### config.mk
export PLATFORM = ihp-sg13g2
export DESIGN_NAME = register_file_write_arbiter
export DESIGN_NICKNAME = d
export VERILOG_FILES = /design/src/rtl/regfile_pkg.sv /design/src/rtl/regfile_write_slot.sv /design/src/rtl/register_file_write_arbiter.sv
export SDC_FILE = /design/constraint.sdc
export NUM_CORES = 1
export LEC_CHECK = 0
export ABC_AREA = 1
export BUFFER_PORTS_ARGS = -buffer_cell sg13g2_buf_2
export CAP_MARGIN = 20
export CORE_AREA = 24 24 116 119
export DETAILED_ROUTE_END_ITERATION = 8
export DIE_AREA = 0 0 140 143
export GPL_ROUTABILITY_DRIVEN = 0
export PLACE_DENSITY = 0.83
export SLEW_MARGIN = 20
export SYNTH_ARGS = -nofsm -noshare
export SYNTH_HDL_FRONTEND = slang
export SYNTH_SLANG_ARGS = --single-unit
export TNS_END_PERCENT = 10
### constraint.sdc
create_clock -name clk -period 1.5 [get_ports clk]
set_input_delay 0.225 -clock clk [delete_from_list [all_inputs] [get_ports clk]]
set_output_delay 0.225 -clock clk [all_outputs]
set_load 0.1 [all_outputs]
### src/rtl/regfile_pkg.sv
`default_nettype none
// ============================================================================
//  Module      : regfile_pkg
//  Description : Shared sizing defaults for the 16x16 register file and its
//                write-port arbiter, plus the slot-select type.
//  Revision    : 1.0 - initial release
// ============================================================================
package regfile_pkg;

  // Register-file sizing shared with register_file
  localparam int W         = 16;
  localparam int ADDR_BITS = 4;
  localparam int NUM_REGS  = 16;

  // Identifies which holding slot owns the write port
  typedef enum logic {
    SLOT0 = 1'b0,
    SLOT1 = 1'b1
  } slot_sel_e;

endpackage : regfile_pkg
`default_nettype wire

### src/rtl/regfile_write_slot.sv
`default_nettype none
// ============================================================================
//  Module      : regfile_write_slot
//  Description : One-entry holding buffer for a pending register write.
//                A load wins over a drain in the same cycle, so a slot that
//                is granted can be refilled without a bubble.
//  Revision    : 1.0 - initial release
// ============================================================================
module regfile_write_slot #(
  parameter int W         = regfile_pkg::W,
  parameter int ADDR_BITS = regfile_pkg::ADDR_BITS
) (
  input  logic                 clk,
  input  logic                 reset,
  input  logic                 load,
  input  logic                 drain,
  input  logic [ADDR_BITS-1:0] inp_address,
  input  logic [W-1:0]         inp_data,
  output logic                 out_full,
  output logic [ADDR_BITS-1:0] out_address,
  output logic [W-1:0]         out_data
);

  logic                 full_q, full_d;
  logic [ADDR_BITS-1:0] address_q, address_d;
  logic [W-1:0]         data_q, data_d;

  // Next-state: load captures a new entry, drain empties, otherwise hold
  always_comb begin
    full_d    = full_q;
    address_d = address_q;
    data_d    = data_q;
    if (load) begin
      full_d    = 1'b1;
      address_d = inp_address;
      data_d    = inp_data;
    end else if (drain) begin
      full_d    = 1'b0;
    end
  end

  // Slot storage, cleared asynchronously
  always_ff @(posedge clk or posedge reset) begin
    if (reset) begin
      full_q    <= 1'b0;
      address_q <= '0;
      data_q    <= '0;
    end else begin
      full_q    <= full_d;
      address_q <= address_d;
      data_q    <= data_d;
    end
  end

  assign out_full    = full_q;
  assign out_address = address_q;
  assign out_data    = data_q;

endmodule : regfile_write_slot
`default_nettype wire

### src/rtl/register_file_write_arbiter.sv
`default_nettype none
// ============================================================================
//  Module      : register_file_write_arbiter
//  Description : Shares the single register-file write port between the ALU
//                (port 0) and load/memory (port 1) writeback sources. Each
//                source fills a one-entry slot; the oldest full slot drains
//                each cycle so per-register write order is kept. Exports a
//                pending-write mask for RAW hazard stalls.
//  Revision    : 1.0 - initial release
// ============================================================================
module register_file_write_arbiter #(
  parameter int W         = regfile_pkg::W,
  parameter int ADDR_BITS = regfile_pkg::ADDR_BITS,
  parameter int NUM_REGS  = regfile_pkg::NUM_REGS
) (
  input  logic                 clk,
  input  logic                 reset,
  input  logic                 inp_valid0,
  output logic                 out_ready0,
  input  logic [ADDR_BITS-1:0] inp_address0,
  input  logic [W-1:0]         inp_data0,
  input  logic                 inp_valid1,
  output logic                 out_ready1,
  input  logic [ADDR_BITS-1:0] inp_address1,
  input  logic [W-1:0]         inp_data1,
  output logic                 out_write_enable,
  output logic [ADDR_BITS-1:0] out_write_address,
  output logic [W-1:0]         out_write_data,
  output logic                 out_grant,
  output logic [NUM_REGS-1:0]  out_pending
);

  import regfile_pkg::*;

  logic                 full0, full1;
  logic [ADDR_BITS-1:0] address0, address1;
  logic [W-1:0]         data0, data1;
  logic                 load0, load1;
  logic                 drain0, drain1;
  logic                 write_enable;
  slot_sel_e            grant_sel;
  logic                 older1_q, older1_d;

  regfile_write_slot #(
    .W         (W),
    .ADDR_BITS (ADDR_BITS)
  ) u_slot0 (
    .clk         (clk),
    .reset       (reset),
    .load        (load0),
    .drain       (drain0),
    .inp_address (inp_address0),
    .inp_data    (inp_data0),
    .out_full    (full0),
    .out_address (address0),
    .out_data    (data0)
  );

  regfile_write_slot #(
    .W         (W),
    .ADDR_BITS (ADDR_BITS)
  ) u_slot1 (
    .clk         (clk),
    .reset       (reset),
    .load        (load1),
    .drain       (drain1),
    .inp_address (inp_address1),
    .inp_data    (inp_data1),
    .out_full    (full1),
    .out_address (address1),
    .out_data    (data1)
  );

  // Grant: a lone full slot wins; with both full, older1 picks the oldest
  always_comb begin
    write_enable = full0 | full1;
    grant_sel    = SLOT0;
    if (full1 && (!full0 || older1_q)) begin
      grant_sel = SLOT1;
    end
    drain0 = write_enable && (grant_sel == SLOT0);
    drain1 = write_enable && (grant_sel == SLOT1);
  end

  // Ready depends only on registered slot state, never on the inputs
  always_comb begin
    out_ready0 = !full0 || drain0;
    out_ready1 = !full1 || drain1;
    load0      = inp_valid0 && out_ready0;
    load1      = inp_valid1 && out_ready1;
  end

  // Age tracking: remember when slot 1 holds an entry older than slot 0's
  always_comb begin
    older1_d = older1_q;
    if (load0 && load1) begin
      older1_d = 1'b0;
    end else if (load0 && full1 && !drain1) begin
      older1_d = 1'b1;
    end else if (load1 && full0 && !drain0) begin
      older1_d = 1'b0;
    end
  end

  // Age bit register
  always_ff @(posedge clk or posedge reset) begin
    if (reset) begin
      older1_q <= 1'b0;
    end else begin
      older1_q <= older1_d;
    end
  end

  // Write port driven straight from the granted slot; zeros while idle
  always_comb begin
    out_write_enable  = write_enable;
    out_grant         = 1'b0;
    out_write_address = '0;
    out_write_data    = '0;
    if (drain1) begin
      out_grant         = 1'b1;
      out_write_address = address1;
      out_write_data    = data1;
    end else if (drain0) begin
      out_write_address = address0;
      out_write_data    = data0;
    end
  end

  // Pending mask: one-hot decode of each full slot's destination, OR-ed
  always_comb begin
    out_pending = '0;
    if (full0) begin
      out_pending[address0] = 1'b1;
    end
    if (full1) begin
      out_pending[address1] = 1'b1;
    end
  end

endmodule : register_file_write_arbiter
`default_nettype wire

; Word level (Yosys, flattened, before mapping)
; Cells that the tools add are included.
[totals]
elab_cells = 55
regBits = 43
out_inout_bits = 40
[op_classes]
reduce_logical = 22
bitwise = 3
n_mux = 19
order_cmp = 4
[op_table]
columns = op, count
row1 = $mux 16, 4
row2 = $or 16x16->16, 1
row3 = $logic_and 1x1->1, 12
row4 = $mux 1, 11
row5 = $lt 4x5->1 const B, 2
row6 = $demux 1 s4, 2
row7 = $ge 4x1->1 const B, 2
row8 = $mux 4, 2
row9 = $logic_not 1->1, 4
row10 = $reduce_bool 2->1, 2
row11 = $logic_or 1x1->1, 3
row12 = $reduce_bool 3->1, 1
row13 = $not 1->1, 1
row14 = $or 1x1->1, 1

; Depth between registers and ports, before layout
[depth]
ltp_word = 12
ltp_mapped = 7

; Modules after synthesis
; Synthesis repeated with hierarchy kept, for this count alone.
[hier_totals]
hier_cells = 323
hier_area_um2 = 4815.4
[by_module_without_submodules]
columns = module, area_each_um2, instances, seq_area_each_um2, cells_per_inst
row1 = regfile_write_slot, 1787.2, 2, 1028.8, 90
row2 = register_file_write_arbiter, 1241.0, 1, 49.0, 143

; Worst setup path after synthesis
; Ideal clock, no wire load.
[synth_path]
path_type = register to register
startpoint = register u_slot1.full_q, in the netlist u_slot1.out_full
endpoint = register u_slot1.address_q[0], in the netlist u_slot1.out_address[0]
stages_incl_launch_ff = 7
setup_slack_ps = -80
arrival_ps = 1460
setup_time_ps = 120
path_buffers = 2
t_required_ps = 1380
path_cell_list = dfrbpq_1 -> buf_8 -> nand3_1 -> nand2_2 -> buf_8 -> nor2_1 -> a21oi_2
[synth_via]
elab_chain_len = 5
word_cells_on_any_way = 7
[synth_rtl]
columns = element, line
row1 = "start, declared", regfile_write_slot.sv:24  ; logic full_q, full_d;
row2 = "start signal, assigned", regfile_write_slot.sv:49  ; full_q <= full_d;
row3 = $logic_and 1x1->1, register_file_write_arbiter.sv:78  ; if (full1 && (!full0 || older1_q)) begin
row4 = $mux 1, register_file_write_arbiter.sv:78
row5 = $logic_and 1x1->1, register_file_write_arbiter.sv:82  ; drain1 = write_enable && (grant_sel == SLOT1);
row6 = $logic_or 1x1->1 *, register_file_write_arbiter.sv:88  ; out_ready1 = !full1 || drain1;
row7 = named net out_ready1, register_file_write_arbiter.sv:23  ; output logic out_ready1,
row8 = $logic_and 1x1->1 *, register_file_write_arbiter.sv:90  ; load1 = inp_valid1 && out_ready1;
row9 = "end signal, assigned", regfile_write_slot.sv:50  ; address_q <= address_d;
row10 = "end, declared", regfile_write_slot.sv:25  ; logic [ADDR_BITS-1:0] address_q, address_d;
; Mark *: on every way through the listed nets, which the timed path passes. The rest lies on a longest branch.
; A chain may end at the register's enable or synchronous reset.

; Worst setup path in the final report
[layout_path]
startpoint = register u_slot1.full_q, in the netlist u_slot1.out_full
endpoint = output out_pending[9]
[layout_via]
elab_chain_len = 1
[layout_rtl]
columns = element, line
row1 = $mux 16, register_file_write_arbiter.sv:136  ; if (full1) begin
row2 = "end, declared", register_file_write_arbiter.sv:30  ; output logic [NUM_REGS-1:0] out_pending
; No other way between the ends.

==> out/qor.txt <==
Length of routed wiring on Metal2: 5498 um
Cells after Synth: 291
Largest net degree at the start of global routing: 9
Startpoint Class: flip-flop
Post-route ant nets: 0
CTS Buffer Depth: 2
Post-synthesis sequential area ratio: 49.51%
Area grow syn2layout: 26.40%
First-pass GRT wire length: 14640 um
Mapped cell area: 4255 um^2
Power share of the clock group: 9.3%
Hold_buf cts: 0
Comb power frac: 50.7%
Syn Nets: 335
Max-fanout violation count: 0
CTS tree: done
Layout filler cell count: 428
Maximum vdd drop: 12310 uV
Power per standard cell area: 937.5 nW/um^2
Die H: 143 um
N_taps: 0
CP max stage delay: 0.26 ns
Syn avg cell area: 14.62 um^2
Critical path type: reg -> out
Outcome: finished, final reports clean
Worst EP required: 1.27 ns
1st-iter DRT viols: 211
Critical Path Sink Type: output port
Chip width: 140 um
Final worst setup slack: 0.06541 ns
Core region area: 8317 um^2
CTS clock-pin slew for the worst setup and hold paths: 0.04 ns
I/O pin count: 84
Port bufs: 83
ANT cells: 0
Gr ovfl total: 0
Synthesized flop and latch total: 43
DRT Pass-1 Iters: 4
Pre-CTS worst setup slack: 0.1702 ns
Min Tclk post-route: 1.435 ns
Overall routing resource usage: 6.749%
Clk sinks: 43
Rows: 24
Worst slew margin: 89.26%
RSZ-0062 raised after global routing: yes
Worst path cell trace: inv_1 -> nor3_2 -> nand2b_1 -> o21ai_1 -> buf_2
Hpwl dp: 8507 um
Pleak: 221.0 nW
Sw Share: 44.54%
Int Pwr: 2.796 mW
Initial antenna violation count: 0
Metal4 WL: 633 um
Cells after DPL: 390
Starting Density: 51.16%
# nets final: 446
Hold WC Path Type: in -> reg
Clock Latency Late Sink: 0.23 ns
Unique masters post-synth: 15
Fraction of layout cells with a size suffix above 1: 31.36%
Metal3 wire length: 3816 um
Final cell count without fillers: 405
Total wire length: 9948 um
Max-cap violations: 0
CP max-delay cell: dfrbpq_1
Setup Viol. Count Final: 0
Max Clock Skew: 0.003200 ns
Crit path DAT: 1.21 ns
Final hold violations: 0
Via count: 2240
CP Max Fanout: 7
Yosys Warn Count: 1
DR vias/cell: 5.531
Cts bufs inserted: 9
Maximum clock rate: 0.6971 GHz
Least-Margin Pin Slew: 0.2693 ns
Number of global-route vias before repair: 2220
Max-slew violations: 0
Wire per inst: 24.56 um
Max Used Layer: Metal4
Total net switching power: 2.246 mW
Drc violations: 0
Root buffer cell: buf_4
Seq pwr share: 40.0%
Tcrit/Tclk final: 95.64%
CTS H-tree depth: 3
Total die area: 20020 um^2
## cells in the final DEF, fill, tap and decap left out
master | netlist | final
buf_2 | 0 | 72
nand2_1 | 58 | 57
inv_1 | 51 | 55
o21ai_1 | 53 | 53
dfrbpq_1 | 43 | 42
nor2_1 | 25 | 25
buf_1 | 4 | 23
a21oi_2 | 19 | 20
buf_4 | 0 | 17
buf_8 | 9 | 10
nand2b_1 | 8 | 8
nand3_1 | 6 | 6
a21oi_1 | 5 | 4
nand2_2 | 2 | 3
nor3_2 | 0 | 3
nor2b_1 | 2 | 2
nand4_1 | 2 | 2
inv_2 | 0 | 1
nor3_1 | 4 | 1
dfrbpq_2 | 0 | 1
## power by group through the flow
stage / Combinational (mW) / Sequential, mW / Clock (mW)
after floorplan: 1.87 / 1.99 / 0
after global placement: 2.43 / 2.02 / 0
after detailed placement: 2.48 / 2.03 / 0
after CTS: 2.49 / 2.01 / 0.481
after global routing: 2.68 / 2.04 / 0.523
final: 2.55 / 2.02 / 0.470
## critical path, delay by kind of cell (launching register included)
kind	cells	cell delay, ns
buffers and inverters	2	0.39
and+or+nand+nor	2	0.28
DFF	1	0.26
AOI/OAI and AO/OA	1	0.06
## synthesized netlist by cell type (all sizes together)
| cell type | count | area share [%] |
|---|---|---|
| dfrbpq | 43 | 50 |
| buf | 13 | 5.7 |
| o21ai | 53 | 11 |
| nand2b | 8 | 1.7 |
| nor2b | 2 | 0.43 |
| inv | 51 | 6.5 |
| nor3 | 4 | 0.85 |
| a21oi | 24 | 7.5 |
| nor2 | 25 | 4.3 |
| nand4 | 2 | 0.51 |
| nand3 | 6 | 1.3 |
| nand2 | 60 | 10 |
## worst paths after layout
| path | start | to | slack [ns] | cells after the start |
|---|---|---|---|---|
| worst max-delay path | u_slot1.out_full$_DFFE_PP0P_ | out_pending[9] | 0.07 | 5 |
| worst min-delay path | inp_data0[11] | u_slot0.out_data[11]$_DFFE_PP0P_ | 0.17 | 3 |
| worst max register to register | u_slot1.out_full$_DFFE_PP0P_ | u_slot1.out_data[4]$_DFFE_PP0P_ | 0.39 | 6 |
| worst min register to register | u_slot0.out_data[0]$_DFFE_PP0P_ | u_slot0.out_data[0]$_DFFE_PP0P_ | 0.30 | 2 |
| max in group asynchronous | reset | u_slot1.out_data[14]$_DFFE_PP0P_ | 0.76 | 4 |
| min in group asynchronous | reset | u_slot1.out_data[3]$_DFFE_PP0P_ | 0.41 | 3 |
## registers in the layout (all words and copies together) (netlist names)
name                 flops
u_slot0.out_data        16
u_slot1.out_data        16
u_slot0.out_address      4
u_slot1.out_address      4
older1_q                 1
u_slot0.out_full         1
u_slot1.out_full         1
## repair_timing
action | CTS | global route
endpoints found under the setup margin | 11 | 31
setup buffers | 0 | 1
gates resized for setup | 3 | 15
## through the flow
stage / instance area (um^2) / hold WS [ns] / TNS, ns / power (mW) / util, %
after detailed placement: 5115 / 0.2882 / 0 / 4.509 / 61.50
final: 5378 / 0.1669 / 0 / 5.042 / 64.66
after global placement: 5115 / 0.2805 / 0 / 4.451 / 61.50
after CTS: 5287 / 0.1581 / 0 / 4.987 / 63.57
after floorplan: 4255 / 0.2670 / -2.510 / 3.859 / -
after global routing: 5378 / 0.1467 / -0.01609 / 5.241 / 64.66
## area by class of cell
type | instances | area (um^2) | share of cell area (%)
clock inverter | 5 | 27.22 | 0.5061
clock buffer | 9 | 130.6 | 2.429
timing repair buffer | 113 | 1172 | 21.79
sequential | 43 | 2108 | 39.20
multi-input combinational | 184 | 1660 | 30.87
inverter | 51 | 279.4 | 5.196
## cells by family (layout without fill, tap and decap cells)
family                 count (synthesis)  after routing  synth area share (%)
AOI/OAI and AO/OA                     77             77                 18.85
buffers and inverters                 64            178                 12.20
DFF                                   43             43                 49.51
and+or+nand+nor                      107            107                 19.45
## metal layers
layer / GRT usage, % / vias to the layer above
Metal5: 0 / -
Metal1: - / 1176
Metal4: 0.9020 / 0
Metal3: 9.379 / 81
Metal2: 17.99 / 983
Power figures use the tool's default switching activity.
